### config.mk
export PLATFORM = ihp-sg13g2
export DESIGN_NAME = input_feed_scheduler
export DESIGN_NICKNAME = d
export VERILOG_FILES = /design/src/rtl/input_feed_pkg.sv /design/src/rtl/feed_stall_watchdog.sv /design/src/rtl/input_feed_scheduler.sv
export SDC_FILE = /design/constraint.sdc
export NUM_CORES = 1
export LEC_CHECK = 0
export BUFFER_PORTS_ARGS = -buffer_cell sg13g2_buf_4
export CELL_PAD_IN_SITES_DETAIL_PLACEMENT = 0
export CELL_PAD_IN_SITES_GLOBAL_PLACEMENT = 2
export CORE_MARGIN = 20
export CORE_UTILIZATION = 42
export CTS_CLUSTER_SIZE = 8
export DETAILED_ROUTE_END_ITERATION = 10
export GPL_ROUTABILITY_DRIVEN = 0
export PLACE_DENSITY = 0.95
export SKIP_CTS_REPAIR_TIMING = 1
export SLEW_MARGIN = 0
export SYNTH_ARGS = -nofsm -noshare
export SYNTH_HDL_FRONTEND = slang
export SYNTH_SLANG_ARGS = --single-unit
### constraint.sdc
create_clock -name CLK -period 3.6 [get_ports CLK]
set_input_delay 0.72 -clock CLK [delete_from_list [all_inputs] [get_ports CLK]]
set_output_delay 0.72 -clock CLK [all_outputs]
set_load 0.01 [all_outputs]
### src/rtl/input_feed_pkg.sv
// Shared types, constants and helpers for the input feed scheduler.
package input_feed_pkg;

    localparam int INPUT_WIDTH    = 32;
    localparam int OUTPUT_WIDTH   = 8;
    localparam int BYTES_PER_WORD = INPUT_WIDTH / OUTPUT_WIDTH;
    localparam int CNT_WIDTH      = 16;
    // Wide enough for CNT_WIDTH words times BYTES_PER_WORD without overflow.
    localparam int BYTE_CNT_WIDTH = CNT_WIDTH + $clog2(BYTES_PER_WORD);

    typedef enum logic [2:0] {
        IDLE     = 3'd0,
        CLEAR    = 3'd1,
        FILL     = 3'd2,
        FEED     = 3'd3,
        PASS_END = 3'd4,
        DONE     = 3'd5
    } feed_state_t;

    // Number of activation bytes delivered by one pass of num_words FIFO words.
    function automatic logic [BYTE_CNT_WIDTH-1:0] expected_bytes(input logic [CNT_WIDTH-1:0] num_words);
        logic [BYTE_CNT_WIDTH-1:0] words_ext;
        words_ext = {{(BYTE_CNT_WIDTH-CNT_WIDTH){1'b0}}, num_words};
        return words_ext * BYTE_CNT_WIDTH'(BYTES_PER_WORD);
    endfunction

endpackage

### src/rtl/feed_stall_watchdog.sv
// Counts consecutive no-data cycles while enabled and pulses STALL when the
// run reaches STALL_LIMIT. The run restarts whenever ENABLE drops.
module feed_stall_watchdog #(
    parameter int STALL_LIMIT = 16
) (
    input  logic CLK,
    input  logic RESET,
    input  logic ENABLE,
    input  logic DATA_VALID,
    output logic STALL
);

    localparam int SW = $clog2(STALL_LIMIT + 1);

    logic [SW-1:0] stall_cnt;

    // The cycle that would make the run STALL_LIMIT long raises the pulse.
    assign STALL = ENABLE & ~DATA_VALID & (stall_cnt == SW'(STALL_LIMIT - 1));

    // Run-length counter of idle cycles; cleared by data, disable or a pulse.
    always_ff @(posedge CLK) begin
        if (RESET || !ENABLE || DATA_VALID || STALL) begin
            stall_cnt <= '0;
        end else begin
            stall_cnt <= stall_cnt + SW'(1);
        end
    end

endmodule

### src/rtl/input_feed_scheduler.sv
// Sequences clear / fill / feed for every pass of one activation job and
// reports pass and job completion plus a sticky overfill/underrun error.
//
// Command handshake: a command is taken on a rising CLK edge where both
// CMD_VALID and CMD_READY are high; CMD_READY is high only in IDLE, and
// CMD_VALID in any other state is ignored.
module input_feed_scheduler
    import input_feed_pkg::*;
#(
    parameter int FIFO_DEPTH  = 64,
    parameter int STALL_LIMIT = 16
) (
    input  logic                 CLK,
    input  logic                 RESET,
    input  logic                 CMD_VALID,
    output logic                 CMD_READY,
    input  logic [CNT_WIDTH-1:0] CMD_NUM_WORDS,
    input  logic [CNT_WIDTH-1:0] CMD_NUM_PASSES,
    input  logic                 FIFO_WR_CMD,
    input  logic                 FIFO_FULL,
    input  logic                 FIFO_EMPTY,
    input  logic                 DATA_VALID,
    input  logic                 CONSUMER_READY,
    output logic                 CLEAR_FIFO,
    output logic                 START_FEED,
    output logic                 REFILL_REQ,
    output logic                 PASS_DONE,
    output logic                 JOB_DONE,
    output logic [CNT_WIDTH-1:0] PASS_IDX,
    output logic                 BUSY,
    output logic                 ERROR,
    output logic [2:0]           DBG_STATE
);

    feed_state_t               state, state_next;
    logic [CNT_WIDTH-1:0]      num_words, num_passes, wr_cnt, pass_idx;
    logic [BYTE_CNT_WIDTH-1:0] byte_cnt, byte_target;
    logic                      error_q, wr_accept, wr_done, stall;
    logic                      set_error, clr_error, latch_cmd;
    logic                      unused_inputs;

    // Fill level is tracked by counting accepted writes, so FIFO_EMPTY is not needed.
    assign unused_inputs = FIFO_EMPTY;

    assign wr_accept   = FIFO_WR_CMD & ~FIFO_FULL;
    assign wr_done     = (wr_cnt == num_words);
    assign byte_target = expected_bytes(num_words);

    feed_stall_watchdog #(
        .STALL_LIMIT (STALL_LIMIT)
    ) u_watchdog (
        .CLK        (CLK),
        .RESET      (RESET),
        .ENABLE     (state == FEED),
        .DATA_VALID (DATA_VALID),
        .STALL      (stall)
    );

    // Next-state logic plus the single-cycle strobes that steer the datapath.
    always_comb begin
        state_next = state;
        set_error  = 1'b0;
        clr_error  = 1'b0;
        latch_cmd  = 1'b0;
        START_FEED = 1'b0;
        case (state)
            IDLE: begin
                if (CMD_VALID) begin
                    latch_cmd = 1'b1;
                    clr_error = 1'b1;
                    if (CMD_NUM_WORDS == '0 || CMD_NUM_PASSES == '0) begin
                        state_next = DONE;
                    end else if (CMD_NUM_WORDS > CNT_WIDTH'(FIFO_DEPTH)) begin
                        set_error = 1'b1;
                    end else begin
                        state_next = CLEAR;
                    end
                end
            end
            CLEAR: state_next = FILL;
            FILL: begin
                // A write beyond the pass size is an overfill and is dropped.
                if (wr_accept && wr_done) set_error = 1'b1;
                // Uses the registered count, so the last write and the start never coincide.
                if (wr_done && CONSUMER_READY) begin
                    START_FEED = 1'b1;
                    state_next = FEED;
                end
            end
            FEED: begin
                if (wr_accept) set_error = 1'b1;
                if (DATA_VALID && (byte_cnt + BYTE_CNT_WIDTH'(1) == byte_target)) begin
                    state_next = PASS_END;
                end else if (stall) begin
                    set_error  = 1'b1;
                    state_next = PASS_END;
                end
            end
            PASS_END: state_next = (pass_idx == num_passes - CNT_WIDTH'(1)) ? DONE : CLEAR;
            DONE:     state_next = IDLE;
            default:  state_next = IDLE;
        endcase
    end

    // State register.
    always_ff @(posedge CLK) begin
        if (RESET) state <= IDLE;
        else       state <= state_next;
    end

    // Command latch, counters and the sticky error flag.
    always_ff @(posedge CLK) begin
        if (RESET) begin
            num_words  <= '0;
            num_passes <= '0;
            wr_cnt     <= '0;
            byte_cnt   <= '0;
            pass_idx   <= '0;
            error_q    <= 1'b0;
        end else begin
            if (latch_cmd) begin
                num_words  <= CMD_NUM_WORDS;
                num_passes <= CMD_NUM_PASSES;
            end
            if (set_error)      error_q <= 1'b1;
            else if (clr_error) error_q <= 1'b0;
            case (state)
                CLEAR: wr_cnt <= '0;
                FILL: begin
                    if (wr_accept && !wr_done) wr_cnt <= wr_cnt + CNT_WIDTH'(1);
                    if (START_FEED)            byte_cnt <= '0;
                end
                FEED:     if (DATA_VALID) byte_cnt <= byte_cnt + BYTE_CNT_WIDTH'(1);
                PASS_END: if (state_next == CLEAR) pass_idx <= pass_idx + CNT_WIDTH'(1);
                DONE:     pass_idx <= '0;
                default: ;
            endcase
        end
    end

    assign CMD_READY  = (state == IDLE);
    assign BUSY       = (state != IDLE);
    assign CLEAR_FIFO = (state == CLEAR);
    assign REFILL_REQ = (state == FILL) && (wr_cnt < num_words);
    assign PASS_DONE  = (state == PASS_END);
    assign JOB_DONE   = (state == DONE);
    assign PASS_IDX   = pass_idx;
    assign ERROR      = error_q;
    assign DBG_STATE  = state;

endmodule

==> results of run 1 <==
-- cells by family after synthesis --
kind of cell / Yosys count / share of synthesized area
simple gates: 353 / 0.294
compound gates: 146 / 0.133
buf+inv: 101 / 0.0808
flops: 91 / 0.400
xor+xnor: 62 / 0.0807
mux: 7 / 0.0114
other cells: 1 / 0.000651
-- worst reg2reg max path, stage by stage, from the launching register on --
cell,delay [ns]
dfrbpq_1,0.23
nor4_2,0.21
nand3_1,0.27
or3_1,0.22
mux2_1,0.13
a221oi_1,0.40
and2_1,0.26
buf_1,0.16
buf_1,0.18
or3_1,0.14
a21oi_2,0.06
-- path summary, 6_finish.rpt --
kind | end | cells after the start
worst max-delay path | REFILL_REQ | 9
worst min-delay path | u_watchdog.stall_cnt[4] | 1
worst max register to register | PASS_IDX[11] | 10
worst min register to register | u_watchdog.stall_cnt[4] | 1
-- through the flow --
step           instance area [um^2]  utilization
2_1_floorplan                 11800            -
3_3_place_gp                  12200        0.474
6_report                      13000        0.504
4_1_cts                       13000        0.504
5_1_grt                       13000        0.504
3_5_place_dp                  12200        0.474
-- final cells by class --
type / count / area, um^2
sequential: 91 / 4460
multi-input combinational: 568 / 5790
timing repair buffer: 98 / 1180
clock inverter: 5 / 27.2
tie: 91 / 660
inverter: 29 / 158
clock buffer: 17 / 749
fill: 1514 / 12800
-- registers in the layout, summed over array words and instances, names as in the netlist --
name,flops
num_passes,16
DBG_STATE,3
ERROR,1
wr_cnt,16
u_watchdog.stall_cnt,5
PASS_IDX,16
num_words,16
byte_cnt,18
-- power breakdown --
part,total (mW),internal (mW),switching [mW]
clock,0.989,0.670,0.319
combinational,0.144,0.0644,0.0791
sequential,1.41,1.39,0.0196
-- synth_stat cells, types with 2 or more instances --
master	count	area, um^2
dfrbpq_1	91	4460
buf_1	53	385
nor2_1	52	377
buf_2	6	54.4
or2_1	5	45.4
and3_1	8	102
or3_1	19	241
and4_1	8	116
inv_1	29	158
nand3b_1	11	140
buf_16	2	90.7
buf_4	5	72.6
and2_1	17	154
a22oi_1	6	65.1
mux2_1	7	127
nor4_2	5	109
a21oi_1	67	608
a21oi_2	12	174
xnor2_1	42	610
or4_1	4	58.1
o21ai_1	44	399
nand2b_1	14	127
buf_8	6	142
nor2b_1	13	118
xor2_1	20	290
a221oi_1	10	145
nand3_1	26	236
nor4_1	19	207
a21o_1	7	88.9
nand2_1	102	740
nand4_1	26	283
nor3_1	22	200
-- layer usage --
| layer | vias up | share of wire | GRT usage | wire, um |
|---|---|---|---|---|
| Metal1 | 2871 | - | - | - |
| Metal2 | 2389 | 0.54 | 0.184 | 12300 |
| Metal3 | 62 | 0.45 | 0.119 | 10100 |
| Metal4 | 0 | 0.011 | 0 | 240 |
| Metal5 | - | 0 | 0 | 0 |
==> reports/results.tsv, run 1 <==
stage	metric	value	unit
cells_and_area	final net count	936	
floorplanning	Initial Utilization	0.432	
clock_tree	Clock transition at path regs	0.03	ns
sta	Fmax achieved	0.410	GHz
routing	DRC	0	
sta	Final min period	2.44	ns
grt	first-pass GRT wire length	35600	um
clock_tree	clock sinks	91	
cells_and_area	n_diodes	0	
pwr	Pleak	864	nW
floorplanning	die span in x	203	um
floorplanning	core area	25800	um^2
setup_path	crit path launch	num_words[9]	
sta	hold_ws	0.295	ns
setup_path	CP Class	register to output port	
setup_path	CP bufs+invs	1	
pwr	peak supply drop	3730	uV
sta	Relative slew margins	0.822	
synth	register area share after synthesis	0.400	
setup_path	Worst setup EP type	output port	
synth	Warnings, synthesis	1	
setup_path	Critical Path Fanout Max	8	
sta	Final Skew	0.00381	ns
grt	Total GRT Usage	0.0740	
pwr	Tot Pwr	2.54	mW
clock_tree	CTS max path bufs	2	
setup_path	Worst R2R Start	num_passes[0]	
hold_path	HP Start	u_watchdog.stall_cnt[4]	
setup_path	type of origin of the critical path	register	
placement	dpl hpwl	18000	um
grt	gr ovfl total	0	
flow_run	number of max-cap violations	0	
sta	Max Slew Vio Count	0	
setup_path	CP max-delay cell	dfrbpq_1	
sta	max-fanout violation count	1	
routing	Initial DRC Count	243	
synth	synthesized cell area	11200	um^2
synth	unique cell type count in the Yosys netlist	35	
setup_path	setup slack, reg-to-reg	1.22	ns
clock_tree	level count of the clock H-tree	4	
cells_and_area	Area growth, synth to finish	16.8	%
floorplanning	Die Footprint	41200	um^2
sta	Final Hold Vio Count	0	
floorplanning	# Taps	0	
synth	Mean Syn Cell Area	14.7	um^2
pwr	PD cells	195	nW/um^2
placement	port bufs	65	
sta	Tightest Pin Transition	0.447	ns
setup_path	CP max stage delay	0.28	ns
setup_path	CP top delay family	compound AO/OA/AOI/OAI gates	
setup_path	CP arrival	1.72	ns
cells_and_area	leading cell type in the layout, fill and taps excluded	nand2_1	
routing	DRT Wirelength	22600	um
clock_tree	root buf cell	buf_8	
placement	dpl cells	877	
sta	post-route setup slack	1.16	ns
floorplanning	row cnt	42	
setup_path	Worst Path Required	2.88	ns
sta	RSZ-0062 raised after global routing	false	
synth	#FFs+latches synth	91	
placement	pre-CTS WS	1.21	ns
status	status	finished with violations	
routing	DR pass1 iterations	4	
grt	largest net degree at the start of global routing	17	
grt	antenna violations before repair	0	
cells_and_area	commonest cells after routing, fill and taps aside	nand2_1 (102), dfrbpq_1 (91), tiehi (91)	
setup_path	most frequent CP cell	a221oi_1	
setup_path	CP cell instances	nand2b_1 -> a21oi_1 -> a221oi_1 -> or3_1 -> a221oi_1 -> or3_1 -> o21ai_1 -> a221oi_1 -> buf_4	
sta	Final setup viols	0	
floorplanning	die span in y	203	um
routing	post-route ant nets	0	
hold_path	Hold Crit Class	register to register	
routing	routed vias	5322	
cells_and_area	Post-Layout Cell Count	899	
grt	vias in the first global route	5464	
clock_tree	CTS tree	built	
clock_tree	Skew-Pair Late Insertion Delay	0.30	ns
clock_tree	cts bufs inserted	17	
sta	accumulated negative setup slack	0	ns
synth	Main synth FF type	dfrbpq_1	
routing	Avg WL per Cell	25.2	um
sta	Tcrit/Tclk final	0.677	
cells_and_area	share of cells above drive strength 1	0.112	
floorplanning	Ports	67	
status	failing checks	max-fanout violations	
routing	vias per inst	5.92	
synth	synthesized instance count	761	
Note: power is estimated with default switching activity, not from simulation.
==> run 2, diff against run 1 <==
--- a/config.mk
+++ b/config.mk
@@ -9,11 +9,11 @@
 export CELL_PAD_IN_SITES_DETAIL_PLACEMENT = 0
 export CELL_PAD_IN_SITES_GLOBAL_PLACEMENT = 2
 export CORE_MARGIN = 20
-export CORE_UTILIZATION = 42
+export CORE_UTILIZATION = 35
 export CTS_CLUSTER_SIZE = 8
 export DETAILED_ROUTE_END_ITERATION = 10
 export GPL_ROUTABILITY_DRIVEN = 0
-export PLACE_DENSITY = 0.95
+export PLACE_DENSITY = 0.85
 export SKIP_CTS_REPAIR_TIMING = 1
 export SLEW_MARGIN = 0
 export SYNTH_ARGS = -nofsm -noshare
==> constraint.sdc (replaced) <==
create_clock -name CLK -period 2.15 [get_ports CLK]
set_input_delay 0.43 -clock CLK [delete_from_list [all_inputs] [get_ports CLK]]
set_output_delay 0.43 -clock CLK [all_outputs]
set_load 0.01 [all_outputs]
==> reports/results.tsv, run 2 (synthesized netlist as in run 1, its figures left out) <==
stage	metric	value	unit	change
grt	first-pass GRT wire length	35800	um	+0.69%
cells_and_area	Post-Layout Inst Area	13200	um^2	+0.99%
routing	DR pass1 iterations	4		unchanged
setup_path	CP Class	register to output port		
grt	antenna violations before repair	0		unchanged
sta	Fmax achieved	0.490	GHz	
routing	vias per inst	5.79		-2.2%
sta	Max Slew Vio Count	0		unchanged
sta	accumulated negative setup slack	0	ns	unchanged
setup_path	CP top delay family	compound AO/OA/AOI/OAI gates		
setup_path	CP max stage delay	0.23	ns	-0.05 ns
pwr	peak supply drop	19300	uV	+420%
sta	hold_ws	0.300	ns	+0.00541 ns
clock_tree	Skew-Pair Late Insertion Delay	0.30	ns	about the same
setup_path	Worst setup EP type	output port		
clock_tree	root buf cell	buf_8		
floorplanning	die span in y	219	um	+7.7%
routing	Avg WL per Cell	24.9	um	-1.2%
cells_and_area	Final Core Density	0.425		-0.0794
setup_path	Critical Path Fanout Max	6		-2
setup_path	CP bufs+invs	1		unchanged
setup_path	type of origin of the critical path	register		
sta	Final Hold Vio Count	0		unchanged
cells_and_area	Most flops, register	byte_cnt		
sta	Final Skew	0.00339	ns	-0.000419 ns
floorplanning	Ports	67		unchanged
clock_tree	CTS max path bufs	2		unchanged
clock_tree	Clock transition at path regs	0.03	ns	about the same
sta	Tightest Pin Transition	0.358	ns	-0.0884 ns
cells_and_area	commonest cells after routing, fill and taps aside	nand2_1 (102), tiehi (91), dfrbpq_1 (89)		
floorplanning	Die Footprint	47800	um^2	+16%
sta	Tcrit/Tclk final	0.949		
setup_path	CP cell instances	nor2b_1 -> a21oi_1 -> a221oi_1 -> or3_1 -> a221oi_1 -> or3_1 -> nand2_1 -> a221oi_1 -> buf_4		
status	status	finished with violations		
setup_path	most frequent CP cell	a221oi_1		
grt	largest net degree at the start of global routing	17		unchanged
floorplanning	core area	31000	um^2	+20%
clock_tree	cts bufs inserted	17		unchanged
pwr	PD cells	325	nW/um^2	+66%
cells_and_area	n_diodes	0		unchanged
placement	port bufs	65		unchanged
clock_tree	CTS tree	built		
routing	DRC	0		unchanged
setup_path	CP max-delay cell	dfrbpq_1		
floorplanning	# Taps	0		unchanged
sta	Relative slew margins	0.857		+0.0353
placement	dpl hpwl	18500	um	+2.7%
hold_path	Hold Crit Class	primary input to register		
cells_and_area	leading cell type in the layout, fill and taps excluded	nand2_1		
flow_run	number of max-cap violations	0		unchanged
sta	RSZ-0062 raised after global routing	true		
cells_and_area	final net count	952		+1.7%
routing	post-route ant nets	0		unchanged
status	failing checks	max-fanout violations		
sta	Final setup viols	0		unchanged
clock_tree	level count of the clock H-tree	4		unchanged
grt	Total GRT Usage	0.0655		-0.00854
grt	vias in the first global route	5478		+0.26%
cells_and_area	Area growth, synth to finish	17.9	%	
setup_path	Worst Path Required	1.72	ns	-1.16 ns
sta	max-fanout violation count	1		unchanged
placement	DP Area	12400	um^2	+0.84%
cells_and_area	max FFs per register	18		unchanged
grt	gr ovfl total	0		unchanged
floorplanning	row cnt	46		+9.5%
routing	Initial DRC Count	232		-4.5%
pwr	Pleak	1160	nW	+35%
sta	Final min period	2.04	ns	
setup_path	CP arrival	1.61	ns	-0.11 ns
cells_and_area	share of cells above drive strength 1	0.115		+0.00241
routing	DRT Wirelength	22800	um	+0.55%
floorplanning	Initial Utilization	0.360		-0.0716
pwr	Tot Pwr	4.27	mW	+68%
routing	routed vias	5297		-0.47%
floorplanning	die span in x	219	um	+7.7%
clock_tree	clock sinks	91		unchanged
## run 2: changes by cell type in the layout (fill, tap and decap cells not counted), sizes merged
cell  before  now
buf      115  131
## run 2: area by class of cell
class | count | area [um^2]
tie | 91 | 660
fill | 1976 | 17800
clock buffer | 17 | 749
timing repair buffer | 114 | 1310
multi-input combinational | 568 | 5790
clock inverter | 5 | 27.2
sequential | 91 | 4460
inverter | 29 | 158
## run 2: metal layers
metal | global-route usage | vias to the layer above | routed length, um
Metal5 | 0 | - | 0
Metal4 | 0 | 0 | 339
Metal3 | 0.109 | 56 | 10400
Metal2 | 0.158 | 2340 | 12000
Metal1 | - | 2901 | -
## run 2: power by group
| part | total [mW] | internal [mW] | switching [mW] |
|---|---|---|---|
| registers | 2.36 | 2.33 | 0.0327 |
| logic | 0.239 | 0.110 | 0.129 |
| clock network | 1.67 | 1.12 | 0.546 |
## run 2: worst paths after layout
path                                               from                      end  slack, ns  cells after the start
worst max register to register            num_passes[1]              PASS_IDX[1]       0.22                     10
worst min-delay path                 CMD_NUM_PASSES[14]           num_passes[14]       0.30                      3
worst max-delay path                          wr_cnt[8]               REFILL_REQ       0.11                      9
worst min register to register  u_watchdog.stall_cnt[4]  u_watchdog.stall_cnt[4]       0.30                      1
## run 2: worst min-delay path: stages
cell and delay, ns:
buf_4 0.06, nand2_1 0.03, a21oi_1 0.05
## run 2: per-stage QoR
step,setup WS (ns),cells
after floorplan,0.474,851
after global placement,0.226,891
after detailed placement,0.217,891
after CTS,-0.0155,913
after global routing,-0.0641,915
final,0.110,915
==> run 3, diff against run 2 <==
--- a/config.mk
+++ b/config.mk
@@ -10,10 +10,11 @@
 export CELL_PAD_IN_SITES_GLOBAL_PLACEMENT = 2
 export CORE_MARGIN = 20
 export CORE_UTILIZATION = 35
+export CTS_CLUSTER_DIAMETER = 50
 export CTS_CLUSTER_SIZE = 8
 export DETAILED_ROUTE_END_ITERATION = 10
 export GPL_ROUTABILITY_DRIVEN = 0
-export PLACE_DENSITY = 0.85
+export PLACE_DENSITY_LB_ADDON = 0.1
 export SKIP_CTS_REPAIR_TIMING = 1
 export SLEW_MARGIN = 0
 export SYNTH_ARGS = -nofsm -noshare
==> reports/results.tsv, run 3 (synthesized netlist as in run 1, its figures left out) <==
stage	metric	value	unit	change
sta	Tcrit/Tclk final	0.955		+0.00670
routing	Metal2 WL	13700	um	+14%
setup_path	type of origin of the critical path	register		
placement	dpl hpwl	19700	um	+6.2%
routing	wire length on Metal3	9900	um	-4.7%
clock_tree	cts bufs inserted	17		unchanged
sta	accumulated negative setup slack	0	ns	unchanged
sta	max-fanout violation count	1		unchanged
hold_path	Hold Crit Class	register to register		
cells_and_area	final net count	957		+0.53%
clock_tree	CTS tree	built		
pwr	Tot Pwr	4.29	mW	+0.42%
sta	Relative slew margins	0.803		-0.0537
sta	Final min period	2.05	ns	+0.0144 ns
floorplanning	Initial Utilization	0.360		unchanged
sta	Final setup viols	0		unchanged
floorplanning	die span in x	219	um	unchanged
setup_path	CP arrival	1.62	ns	about the same
setup_path	CP Class	register to output port		
placement	port bufs	65		unchanged
cells_and_area	Area growth, synth to finish	18.3	%	
placement	pre-CTS WS	0.131	ns	-0.0852 ns
setup_path	CP cell instances	nor2b_1 -> a21oi_1 -> a221oi_1 -> or3_1 -> a221oi_1 -> or3_1 -> o21ai_1 -> a221oi_1 -> buf_4		
routing	vias per inst	6.00		+3.7%
routing	uppermost layer routed	Metal4		
routing	routed vias	5521		+4.2%
setup_path	Worst setup EP type	output port		
clock_tree	clock sinks	91		unchanged
grt	largest net degree at the start of global routing	17		unchanged
setup_path	most frequent CP cell	a221oi_1		
routing	DRT Wirelength	24300	um	+6.6%
floorplanning	core area	31000	um^2	unchanged
routing	DR pass1 iterations	4		unchanged
pwr	Pleak	1170	nW	+0.27%
routing	Avg WL per Cell	26.4	um	+6.0%
sta	post-route setup slack	0.0957	ns	-0.0144 ns
routing	routed wl Metal4	639	um	+88%
cells_and_area	Post-Layout Cell Count	920		+0.55%
grt	antenna violations before repair	0		unchanged
floorplanning	Ports	67		unchanged
sta	hold_ws	0.295	ns	-0.00452 ns
clock_tree	level count of the clock H-tree	4		unchanged
cells_and_area	share of cells above drive strength 1	0.117		+0.00264
clock_tree	root buf cell	buf_8		
grt	Total GRT Usage	0.0681		+0.00259
sta	Tightest Pin Transition	0.493	ns	+0.135 ns
sta	Max Slew Vio Count	0		unchanged
cells_and_area	FILL cells	1954		-1.1%
cells_and_area	Post-Layout Inst Area	13200	um^2	+0.33%
flow_run	number of max-cap violations	0		unchanged
clock_tree	Clock transition at path regs	0.03	ns	about the same
floorplanning	# Taps	0		unchanged
routing	DRC	0		unchanged
setup_path	CP max stage delay	0.22	ns	about the same
cells_and_area	max FFs per register	18		unchanged
cells_and_area	Most flops, register	byte_cnt		
cells_and_area	n_diodes	0		unchanged
routing	Initial DRC Count	237		+2.2%
floorplanning	Die Footprint	47800	um^2	unchanged
cells_and_area	Final Core Density	0.426		+0.00141
cells_and_area	leading cell type in the layout, fill and taps excluded	nand2_1		
grt	vias in the first global route	5445		-0.60%
placement	DP Area	12400	um^2	+0.18%
sta	Final Skew	0.00429	ns	+0.000905 ns
sta	Final Hold Vio Count	0		unchanged
cells_and_area	commonest cells after routing, fill and taps aside	nand2_1 (102), tiehi (91), dfrbpq_1 (87)		
status	status	finished with violations		
setup_path	Critical Path Fanout Max	6		unchanged
setup_path	Worst Path Required	1.72	ns	about the same
placement	dpl cells	894		+0.34%
routing	post-route ant nets	0		unchanged
floorplanning	die span in y	219	um	unchanged
status	failing checks	max-fanout violations		
setup_path	CP max-delay cell	dfrbpq_2		
sta	Fmax achieved	0.487	GHz	-0.70%
grt	first-pass GRT wire length	37000	um	+3.2%
sta	RSZ-0062 raised after global routing	true		
clock_tree	CTS max path bufs	2		unchanged
pwr	PD cells	325	nW/um^2	about the same
clock_tree	Skew-Pair Late Insertion Delay	0.30	ns	about the same
floorplanning	row cnt	46		unchanged
grt	gr ovfl total	0		unchanged
pwr	peak supply drop	3540	uV	-82%
[run 3: changes by cell type in the layout (fill, tap and decap cells not counted)]
cell,delta
buf_1,+5
dfrbpq_1,-2
dfrbpq_2,+2
nor2_1,-1
nor2_2,+1
[run 3: critical path: cells and delay by family (launching register included)]
family	cells	cell delay (ns)
compound gates	5	0.56
simple gates	3	0.38
flops	1	0.22
buf+inv	1	0.16
[run 3: final timing paths]
path | startpoint | end | slack (ns) | depth (start not counted)
worst max-delay path | wr_cnt[8] | REFILL_REQ | 0.1 | 9
worst min-delay path | u_watchdog.stall_cnt[4] | u_watchdog.stall_cnt[4] | 0.30 | 1
worst max register to register | byte_cnt[6] | DBG_STATE[1] | 0.21 | 9
worst min register to register | u_watchdog.stall_cnt[4] | u_watchdog.stall_cnt[4] | 0.30 | 1
[run 3: final cells by class]
class | instances | area, um^2 | share of cell area
inverter | 29 | 158 | 0.0120
clock buffer | 17 | 749 | 0.0568
sequential | 91 | 4470 | 0.338
tie | 91 | 660 | 0.0500
timing repair buffer | 119 | 1340 | 0.102
clock inverter | 5 | 27.2 | 0.00206
multi-input combinational | 568 | 5790 | 0.439
[run 3: metal layers]
metal,GRT usage,vias to the layer above
Metal1,-,2918
Metal2,0.180,2497
Metal3,0.101,106
Metal4,0.000921,0
Metal5,0,-
[run 3: report_power, final]
group / switching, mW / internal, mW / total (mW)
clock network: 0.554 / 1.12 / 1.68
registers: 0.0330 / 2.33 / 2.36
logic: 0.134 / 0.114 / 0.248
